## config.mk

```make
export PLATFORM = asap7
export DESIGN_NAME = router_dest_reader
export DESIGN_NICKNAME = d
export VERILOG_FILES = /design/src/rtl/router_dest_reader.sv
export SDC_FILE = /design/constraint.sdc
export NUM_CORES = 1
export LEC_CHECK = 0
export BUFFER_PORTS_ARGS = -buffer_cell BUFx2_ASAP7_75t_R
export CORE_UTILIZATION = 50
export CORNER = WC
export CTS_BUF_LIST = BUFx16f_ASAP7_75t_R
export CTS_CLUSTER_SIZE = 14
export DETAILED_ROUTE_END_ITERATION = 6
export PLACE_DENSITY = 0.71
export SETUP_SLACK_MARGIN = 30.0
export SLEW_MARGIN = 20
export SYNTH_ARGS = -nofsm -noshare
export SYNTH_HDL_FRONTEND = slang
export SYNTH_SLANG_ARGS = --single-unit
```

## constraint.sdc

```tcl
# times in ps, capacitances in fF
create_clock -name clk -period 740 [get_ports clk]
set_clock_uncertainty 15 [all_clocks]
set_input_delay 148 -clock clk [delete_from_list [all_inputs] [get_ports clk]]
set_output_delay 148 -clock clk [all_outputs]
set_load 3 [all_outputs]
```

## src/rtl/router_dest_reader.sv

```systemverilog
// router_dest_reader
// Destination-side consumer for one router output port. After the port's
// valid output rises it waits a programmable number of cycles, then drains
// exactly one packet (header, payload, parity) by driving read_enb. It
// checks the trailing parity byte and reports completion, abort or error.
//
// Ports:
//   clk         in   single clock, rising edge
//   resetn      in   asynchronous active-low reset
//   vld_out     in   port FIFO non-empty
//   data_out    in   port FIFO read data (valid the cycle after a read edge)
//   soft_reset  in   port soft reset (FIFO flushed)
//   wait_cycles in   delay before the first read, sampled in IDLE
//   read_enb    out  port read enable (combinational)
//   rx_data     out  captured byte
//   rx_valid    out  one-cycle strobe per captured byte
//   rx_first    out  rx_valid qualifier: header byte
//   rx_last     out  rx_valid qualifier: parity byte
//   pkt_done    out  one-cycle pulse after the parity byte is captured
//   parity_err  out  parity result, valid with pkt_done, held until next header
//   pkt_abort   out  one-cycle pulse when a packet is abandoned by soft_reset
//   busy        out  high whenever the FSM is not in IDLE
module router_dest_reader #(
    parameter int MAX_WAIT = 25
) (
    input  logic       clk,
    input  logic       resetn,
    input  logic       vld_out,
    input  logic [7:0] data_out,
    input  logic       soft_reset,
    input  logic [4:0] wait_cycles,
    output logic       read_enb,
    output logic [7:0] rx_data,
    output logic       rx_valid,
    output logic       rx_first,
    output logic       rx_last,
    output logic       pkt_done,
    output logic       parity_err,
    output logic       pkt_abort,
    output logic       busy
);

    localparam logic [4:0] MAX_WAIT_L = 5'(MAX_WAIT);

    typedef enum logic [2:0] {
        S_IDLE = 3'd0,
        S_WAIT = 3'd1,
        S_HDR  = 3'd2,
        S_BODY = 3'd3,
        S_DONE = 3'd4
    } state_t;

    function automatic logic [4:0] clamp_wait(input logic [4:0] w);
        logic [4:0] r;
        if (w > MAX_WAIT_L) begin
            r = MAX_WAIT_L;
        end else begin
            r = w;
        end
        return r;
    endfunction

    function automatic logic [7:0] par_update(input logic [7:0] acc, input logic [7:0] b);
        return acc ^ b;
    endfunction

    state_t     state_r, state_n;
    logic [4:0] wcnt_r, wcnt_lim_r;
    logic       hdr_issued_r;
    logic       pend_r;          // a read was issued on the previous edge
    logic [6:0] rd_cnt_r;        // reads issued so far, header included
    logic [5:0] len_r;
    logic [7:0] par_r;
    logic [6:0] total_s;
    logic       abort_s;
    logic       read_enb_s, cap_hdr_s, cap_body_s, cap_last_s;

    logic [7:0] rx_data_r;
    logic       rx_valid_r, rx_first_r, rx_last_r;
    logic       pkt_done_r, parity_err_r, pkt_abort_r, busy_r;

    assign total_s = {1'b0, len_r} + 7'd2;
    assign abort_s = soft_reset && (state_r != S_IDLE);

    // Next-state, read enable and capture decode
    always_comb begin
        state_n    = state_r;
        read_enb_s = 1'b0;
        cap_hdr_s  = 1'b0;
        cap_body_s = 1'b0;
        cap_last_s = 1'b0;
        if (abort_s) begin
            // read_enb stays 0 and any pending capture is dropped
            state_n = S_IDLE;
        end else begin
            case (state_r)
                S_IDLE: begin
                    if (vld_out) begin
                        state_n = S_WAIT;
                    end else begin
                        state_n = S_IDLE;
                    end
                end
                S_WAIT: begin
                    if (wcnt_r == wcnt_lim_r) begin
                        state_n = S_HDR;
                    end else begin
                        state_n = S_WAIT;
                    end
                end
                S_HDR: begin
                    read_enb_s = vld_out & ~hdr_issued_r;
                    if (pend_r) begin
                        cap_hdr_s = 1'b1;
                        state_n   = S_BODY;
                    end else begin
                        state_n   = S_HDR;
                    end
                end
                S_BODY: begin
                    read_enb_s = vld_out & (rd_cnt_r < total_s);
                    if (pend_r) begin
                        cap_body_s = 1'b1;
                        // all T reads issued, so this capture is byte T-1
                        if (rd_cnt_r == total_s) begin
                            cap_last_s = 1'b1;
                            state_n    = S_DONE;
                        end else begin
                            state_n    = S_BODY;
                        end
                    end else begin
                        state_n = S_BODY;
                    end
                end
                S_DONE: begin
                    state_n = S_IDLE;
                end
                default: begin
                    state_n = S_IDLE;
                end
            endcase
        end
    end

    // State register
    always_ff @(posedge clk or negedge resetn) begin
        if (!resetn) begin
            state_r <= S_IDLE;
        end else begin
            state_r <= state_n;
        end
    end

    // Datapath: wait counter, read tracking, byte capture and status pulses
    always_ff @(posedge clk or negedge resetn) begin
        if (!resetn) begin
            wcnt_r       <= 5'd0;
            wcnt_lim_r   <= 5'd0;
            hdr_issued_r <= 1'b0;
            pend_r       <= 1'b0;
            rd_cnt_r     <= 7'd0;
            len_r        <= 6'd0;
            par_r        <= 8'd0;
            rx_data_r    <= 8'd0;
            rx_valid_r   <= 1'b0;
            rx_first_r   <= 1'b0;
            rx_last_r    <= 1'b0;
            pkt_done_r   <= 1'b0;
            parity_err_r <= 1'b0;
            pkt_abort_r  <= 1'b0;
            busy_r       <= 1'b0;
        end else begin
            rx_valid_r  <= 1'b0;
            rx_first_r  <= 1'b0;
            rx_last_r   <= 1'b0;
            pkt_done_r  <= 1'b0;
            pkt_abort_r <= 1'b0;
            pend_r      <= read_enb_s;
            busy_r      <= (state_n != S_IDLE);
            if (abort_s) begin
                pkt_abort_r  <= 1'b1;
                hdr_issued_r <= 1'b0;
            end else begin
                case (state_r)
                    S_IDLE: begin
                        hdr_issued_r <= 1'b0;
                        if (vld_out) begin
                            wcnt_lim_r <= clamp_wait(wait_cycles);
                            wcnt_r     <= 5'd0;
                        end
                    end
                    S_WAIT: begin
                        if (vld_out && (wcnt_r != wcnt_lim_r)) begin
                            wcnt_r <= wcnt_r + 5'd1;
                        end
                    end
                    S_HDR: begin
                        if (read_enb_s) begin
                            hdr_issued_r <= 1'b1;
                        end
                        if (cap_hdr_s) begin
                            rx_data_r    <= data_out;
                            rx_valid_r   <= 1'b1;
                            rx_first_r   <= 1'b1;
                            len_r        <= data_out[7:2];
                            par_r        <= data_out;
                            rd_cnt_r     <= 7'd1;
                            parity_err_r <= 1'b0;
                            hdr_issued_r <= 1'b0;
                        end
                    end
                    S_BODY: begin
                        if (read_enb_s) begin
                            rd_cnt_r <= rd_cnt_r + 7'd1;
                        end
                        if (cap_body_s) begin
                            rx_data_r  <= data_out;
                            rx_valid_r <= 1'b1;
                            if (cap_last_s) begin
                                rx_last_r <= 1'b1;
                            end else begin
                                par_r <= par_update(par_r, data_out);
                            end
                        end
                    end
                    S_DONE: begin
                        // rx_data still holds the received parity byte
                        pkt_done_r   <= 1'b1;
                        parity_err_r <= (rx_data_r != par_r);
                    end
                    default: begin
                        hdr_issued_r <= 1'b0;
                    end
                endcase
            end
        end
    end

    assign read_enb   = read_enb_s;
    assign rx_data    = rx_data_r;
    assign rx_valid   = rx_valid_r;
    assign rx_first   = rx_first_r;
    assign rx_last    = rx_last_r;
    assign pkt_done   = pkt_done_r;
    assign parity_err = parity_err_r;
    assign pkt_abort  = pkt_abort_r;
    assign busy       = busy_r;

endmodule

```

# == Word-level counts from Yosys, hierarchy flattened ==
# Index checks and enable logic that the tools add are counted.
# Widths: inputs -> output; s select.
# totals
regBits,51
in_bits,17
output_inout_bits,16
word_cells,109
# op_classes
addsub,3
n_lt_le_gt_ge,2
n_eq_ne,16
n_mux,50
bitwise_logic,5
n_reduce_logical,17
# ops
op,n
$mux 8,4
$pmux 8 s2,2
$mux 1,28
$mux 5,3
$mux 7,2
$pmux 7 s2,1
$ne 2x2->1 const B,6
$pmux 3 s4,1
$reduce_and 4->1,3
$pmux 5 s2,1
$mux 3,3
$reduce_and 3->1,3
$ne 8x8->1,1
$pmux 1 s2,4
$xor 8x8->8,1
$add 6x2->7 const B,1
$add 7x1->7 const B,1
$eq 7x7->1,1
$lt 7x7->1,1
$eq 3x2->1 const B,2
$reduce_bool 2->1,3
$reduce_bool 3->1,2
$add 5x1->5 const B,1
$eq 5x5->1,1
other kinds (14),17

# == Longest topological paths before layout ==
# Gate-level depths: netlist (run 1).
# depth
word_depth,10
depth_mapped,9
ltp_nobuf,7

# == Least setup slack after synthesis (run 1) ==
# OpenSTA, ideal clock, no wires.
# synth_path
path_type,register to output
startpoint,register len_r[2]
endpoint,output port read_enb
arrival_ps,411.7
required_ps,577.0
path_slack_ps,165.3
stages_incl_launch_ff,9
n_path_buf,1
cell_sequence,DFFASRHQNx1 > BUFx6f > OR4x1 > AND3x1 > OA21x2 > OAI22x1 > OA22x2 > OA21x2 > AND2x2
# synth_between
elab_chain_len,5
# synth_lines
element,line,rtl
"start, declared",72,logic [5:0] len_r;
"start signal, assigned",205,len_r <= data_out[7:2];
$add 6x2->7,82,"assign total_s = {1'b0, len_r} + 7'd2;"
$lt 7x7->1,121,read_enb_s = vld_out & (rd_cnt_r < total_s);
$and 1x1->1,121,
$pmux 1 s2,96,case (state_r)
$mux 1,92,if (abort_s) begin
"end, declared",32,"output logic read_enb,"
# No other way between the ends.

# == Final worst setup path (run 1) ==
# Same ends and word-level chain as after synthesis.

==> flow_summary_export.csv, run 1 <==
group,metric,value,unit
detailed_routing,routed_wl,766,um
critical_path,reg2reg_depth,7,
critical_path,crit_start,"len_r[2]",
sta,rsz0062_at_grt,"false",
logic_synthesis,netlist_area,43.1,um^2
power,p_per_area,5280,nW/um^2
layout,antenna_cells,0,
clocking,h-tree-depth,2,
critical_path,r2r-end,"par_r[6]",
global_routing,grt_pass1_wl,1230,um
global_routing,grt_max_degree,38,
die,dieArea,127,um^2
sta,tns,0,ps
clocking,clockRootBuffer,"BUFx16f",
sta,slew_headroom,44.8,%
power,power_leakage,0.533,uW
power,vdd_ir_drop_max,1.42,mV
clocking,clkTransAtPathRegs,18,ps
logic_synthesis,synth_seq_cells,50,
logic_synthesis,avgSynthCellArea,0.143,um^2
logic_synthesis,ys_seq_area_share,43.9,%
clocking,cts_hold_buf,0,
outcome,outcome,"finished, final reports clean",
sta,post-route-min-period,687,ps
detailed_routing,dr.pass1.iters,3,
placement,io_buffers,32,
clocking,cts_made_buffers,5,
detailed_routing,vias_per_cell,6.57,
clocking,cts_tree,"done",
die,core_area,84.8,um^2
sta,finalSetupViolations,0,
critical_path,crit_arrival,524,ps
sta,postLayoutSetupSlackWorst,52.5,ps
logic_synthesis,synth_top_area_share,43.9,%
power,total_power,267,uW
min_path,min_from,"parity_err",
layout,nNetsFinal,398,
global_routing,grt.overflow.total,0,
min_path,holdPathEnd,"parity_err",
min_path,whs_path_depth,2,
die,rows,34,
logic_synthesis,postSynthCellCount,301,
die,die_w,11.3,um
logic_synthesis,netlist_top_cells_area,"DFFASRHQNx1, AO21x1, XOR2x2",
detailed_routing,drcViolationCount,0,
die,io_pins,33,
logic_synthesis,ys_types,37,
critical_path,end_kind,"primary output",
layout,fin_cells,450,
critical_path,startpoint_type,"register",
sta,final_hold_viol_count,0,
placement,hpwl,551,um
sta,timing.final.crit_share,92.9,%
run,maxCapViolations,0,
die,start_util,50.9,%
critical_path,r2r_slack,155,ps
min_path,hold_path.class,"register to register",
layout,fin_util,59.7,%
detailed_routing,vias,2958,
placement,dp_slack,106,ps
detailed_routing,wl_per_cell,1.70,um
layout,layout_common_cells,"DFFASRHQNx1, TIEHIx1, INVx1, BUFx2, AO21x1",
sta,worst_pin_slew,176,ps
clocking,clock_latency,57,ps
placement,routabilityCongestion,0.548,
critical_path,critPathMaxFanout,7,
critical_path,worstSetupPathType,"register to primary output",
global_routing,grt_util_all_layers,7.54,%
sta,slew_violations,0,
clocking,cts_resized,0,
critical_path,r2r_start,"len_r[1]",
placement,dp.cells,440,
die,die_y,11.3,um
detailed_routing,ant_nets,0,
logic_synthesis,synth_warnings,1,
clocking,clock_path_buffers,2,
detailed_routing,drt_iter0_markers,67,
critical_path,crit_required,577,ps
sta,max_freq,1.45,GHz
layout,syn2layout_area_growth,17.4,%
global_routing,grt_pass1_vias,2686,
logic_synthesis,yosys.area.top_type,"DFFASRHQNx1",
layout,drive_gt1_share,29.6,%
clocking,cts_num_sinks,50,
-- what timing repair did --
item / CTS / global route
setup endpoints to repair: 0 / 1
setup buffers: 0 / 2
endpoints found under the hold margin: 0 / 0
-- report_power, final --
part / switching (uW) / internal [uW]
registers: 17.7 / 78.8
clock network: 23.9 / 37.7
logic: 48.5 / 60.1
-- area by class of cell --
| cell class | count | area, um^2 |
|---|---|---|
| clock buffer | 5 | 1.60 |
| tie | 50 | 2.19 |
| inverter | 39 | 1.74 |
| multi-input combinational | 197 | 21.2 |
| sequential | 50 | 19.0 |
| timing repair buffer | 38 | 2.78 |
| clock inverter | 3 | 0.204 |
| fill | 466 | 34.1 |
| tap | 68 | 1.98 |
-- registers in the layout (all words and copies together), names as in the netlist, 2 cells and up --
name,flops
rx_data,8
par_r,8
len_r,6
rd_cnt_r,7
state_r,2
wcnt_r,5
wcnt_lim_r,5
-- cell families after synthesis --
| group | after synthesis | synth area share [%] |
|---|---|---|
| AND/OR/NAND/NOR | 103 | 21.8 |
| AO/OA/AOI/OAI | 65 | 16.3 |
| buffers and inverters | 53 | 6.86 |
| flip-flops | 50 | 43.9 |
| XOR/XNOR | 28 | 10.7 |
| adder cells (fa/ha/maj) | 1 | 0.304 |
| other | 1 | 0.101 |
-- synthesized netlist by cell type --
cell         count
AND3x1          23
AO221x2          5
AO22x1           2
OR5x1            1
OR2x2            5
NOR3x1           1
INVx1           37
AND5x1           2
BUFx2            8
INVx2            2
AOI21x1          3
AOI211x1         1
AND4x2           1
AND2x2          16
OA21x2          11
OR4x1            5
OA211x2          6
BUFx6f           1
NAND2x1         11
MAJx2            1
NAND3x1          1
OAI21x1          5
OA22x2           1
AO32x1           1
TIEHIx1          1
AO21x1          28
XNOR2x2          6
AND4x1           3
XOR2x2          13
BUFx4f           2
XNOR2x1          9
BUFx3            3
AO222x2          1
NOR2x1          20
DFFASRHQNx1     50
OR3x1           14
OAI22x1          1
-- per-layer routing --
metal / routed length [um] / track usage [%] / up-vias
M7: 0 / 0 / -
M3: 390 / 14.9 / 167
M1: - / - / 1103
M4: 60 / 1.68 / 25
M6: 0 / 0 / 0
M5: 23 / 2.14 / 0
M2: 291 / 18.1 / 1663
-- through the flow --
step                cell area, um^2  hold slack [ps]
floorplan                      45.3             78.4
global placement               48.7             83.3
detailed placement             48.7             84.9
CTS                            50.5             84.7
global route                   50.6             86.9
finish                         50.6             84.6
-- critical path: stages (launching register included) --
cell and delay [ps]:
DFFASRHQNx1 126, OR4x1 92, XNOR2x1 24, AND3x1 43, OAI22x1 27, OA22x2 49
OA21x2 40, AND2x2 32, BUFx2 36
-- how the worst max path moves through the flow --
| stage | slack, ps | end | cells past startpoint |
|---|---|---|---|
| floorplan | 165 | read_enb | 8 |
| global placement | 109 | read_enb | 8 |
| detailed placement | 106 | read_enb | 8 |
| CTS | 40 | read_enb | 8 |
| global route | 39 | read_enb | 8 |
| finish | 53 | read_enb | 8 |
Note: power is estimated with default switching activity, not from simulation.
==> inputs of run 2 (changes only) <==
--- a/config.mk
+++ b/config.mk
@@ -11,7 +11,9 @@
 export CTS_BUF_LIST = BUFx16f_ASAP7_75t_R
 export CTS_CLUSTER_SIZE = 14
 export DETAILED_ROUTE_END_ITERATION = 6
+export MAX_ROUTING_LAYER = M5
 export PLACE_DENSITY = 0.71
+export RECOVER_POWER = 100
 export SETUP_SLACK_MARGIN = 30.0
 export SLEW_MARGIN = 20
 export SYNTH_ARGS = -nofsm -noshare
==> constraint.sdc (replaced) <==
# times in ps, capacitances in fF
create_clock -name clk -period 658 [get_ports clk]
set_clock_uncertainty 15 [all_clocks]
set_input_delay 131.6 -clock clk [delete_from_list [all_inputs] [get_ports clk]]
set_output_delay 131.6 -clock clk [all_outputs]
set_load 3 [all_outputs]
==> flow_summary_export.csv, run 2 (synthesized netlist as in run 1, its figures left out) <==
group,metric,value,unit
power,power_leakage,0.565,uW
sta,slew_headroom,51.4,%
global_routing,grt_pass1_vias,2767,
sta,max_freq,1.56,GHz
sta,final_hold_viol_count,0,
detailed_routing,dr.pass1.iters,3,
detailed_routing,routed_wl,756,um
global_routing,grt_pass1_wl,1260,um
clocking,cts_hold_buf,0,
layout,antenna_cells,0,
sta,finalSetupViolations,0,
min_path,hold_path.class,"primary input to async pin",
die,core_area,84.8,um^2
clocking,clkTransAtPathRegs,17,ps
critical_path,r2r_slack,67,ps
clocking,cts_tree,"done",
layout,fin_util,61.0,%
critical_path,r2r-end,"par_r[4]",
sta,rsz0062_at_grt,"true",
layout,drive_gt1_share,31.8,%
critical_path,r2r_start,"len_r[2]",
detailed_routing,wl_m2,296,um
run,maxCapViolations,0,
die,io_pins,33,
clocking,clock_latency,57,ps
critical_path,crit_start,"len_r[2]",
clocking,cts_num_sinks,50,
die,dieArea,127,um^2
placement,hpwl,575,um
die,rows,34,
placement,routabilityCongestion,0.635,
die,start_util,50.9,%
detailed_routing,drt_iter0_markers,88,
critical_path,startpoint_type,"register",
critical_path,cpLargestDelayFamily,"compound AO/OA/AOI/OAI gates",
layout,regArea,19.0,um^2
global_routing,grt_util_all_layers,10.0,%
critical_path,critPathBufInv,2,
clocking,clock_path_buffers,2,
critical_path,critPathMaxFanout,5,
global_routing,grt.overflow.total,0,
layout,fill_cells,468,
detailed_routing,m4_wirelength,46,um
layout,nNetsFinal,414,
sta,post-route-min-period,640,ps
placement,io_buffers,32,
critical_path,cp_slowest_cell,"DFFASRHQNx1",
layout,syn2layout_area_growth,19.9,%
sta,tns,0,ps
critical_path,slowest_delay,101,ps
clocking,cts_made_buffers,5,
power,vdd_ir_drop_max,2.64,mV
critical_path,end_kind,"primary output",
clocking,h-tree-depth,2,
detailed_routing,wl_m3,389,um
global_routing,grt_max_degree,37,
critical_path,reg2reg_depth,8,
outcome,outcome,"finished, final reports clean",
clocking,clockRootBuffer,"BUFx16f",
sta,worst_pin_slew,156,ps
detailed_routing,vias_per_cell,6.31,
detailed_routing,drcViolationCount,0,
die,die_y,11.3,um
critical_path,worstSetupPathType,"register to primary output",
layout,multi_input_area,21.2,um^2
detailed_routing,wl_per_cell,1.63,um
critical_path,path_cells,"BUFx2, OAI21x1, OR3x1, AND3x1, OA211x2, OA22x2, OA21x2, AND2x2, BUFx6f",
detailed_routing,ant_nets,0,
critical_path,crit_required,511,ps
sta,slew_violations,0,
critical_path,crit_arrival,493,ps
detailed_routing,vias,2927,
layout,layout_common_cells,"DFFASRHQNx1, TIEHIx1, BUFx2, INVx1, AO21x1",
power,p_per_area,5820,nW/um^2
die,die_w,11.3,um
sta,timing.final.crit_share,97.3,%
[run 2: worst max-delay path by stage]
| stage | endpoint | slack, ps | cells past startpoint |
|---|---|---|---|
| after floorplan | read_enb | 100 | 8 |
| after global placement | read_enb | 63 | 8 |
| after detailed placement | read_enb | 54 | 8 |
| after CTS | read_enb | 27 | 9 |
| after global routing | read_enb | 7 | 9 |
| final | read_enb | 18 | 9 |
[run 2: cell type report]
cell class / count / area share, %
Timing Repair Buffer: 54 / 7.86
Clock inverter: 1 / 0.113
Tap cell: 68 / 3.83
Sequential cell: 50 / 36.6
Tie cell: 50 / 4.23
Clock buffer: 5 / 3.10
Inverter: 39 / 3.33
Multi-Input combinational cell: 197 / 40.9
[run 2: through the flow]
stage	setup WS, ps	power (uW)	instance area [um^2]	hold WS, ps	instances
3_5_place_dp	54.2	232	49.0	89.0	445
6_report	18.0	301	51.7	59.6	464
2_1_floorplan	99.7	213	45.3	78.4	350
3_3_place_gp	63.0	230	49.0	83.3	445
5_1_grt	6.75	312	51.7	59.1	464
4_1_cts	26.7	302	51.7	89.3	462
[run 2: repair_timing]
item	4_1_cts	5_1_grt
endpoints found under the hold margin	0	0
resized for setup	5	1
endpoints found under the setup margin	1	1
pin swaps	7	1
setup buffers	11	0
[run 2: power breakdown]
| group | leakage, uW | total (uW) | switching [uW] | internal [uW] |
|---|---|---|---|---|
| clock | 0.0361 | 66.0 | 24.7 | 41.3 |
| combinational | 0.413 | 129 | 57.7 | 70.9 |
| sequential | 0.116 | 106 | 17.4 | 88.6 |
[run 2: worst register-to-register path, stage delays in order, from the launching register on]
cell and delay [ps]:
DFFASRHQNx1 108, BUFx2 47, BUFx3 34, XOR2x2 44, AND2x2 31, OR4x1 65, OR4x1 114, NAND2x1 55
XNOR2x1 43
[run 2: layer usage]
| layer | GRT usage [%] | up-vias | part of all wire (%) |
|---|---|---|---|
| M7 | - | - | 0 |
| M6 | - | 0 | 0 |
| M5 | 2.18 | 0 | 3.2 |
| M4 | 1.68 | 26 | 6.1 |
| M3 | 16.1 | 141 | 51 |
| M2 | 17.6 | 1630 | 39 |
| M1 | - | 1130 | - |
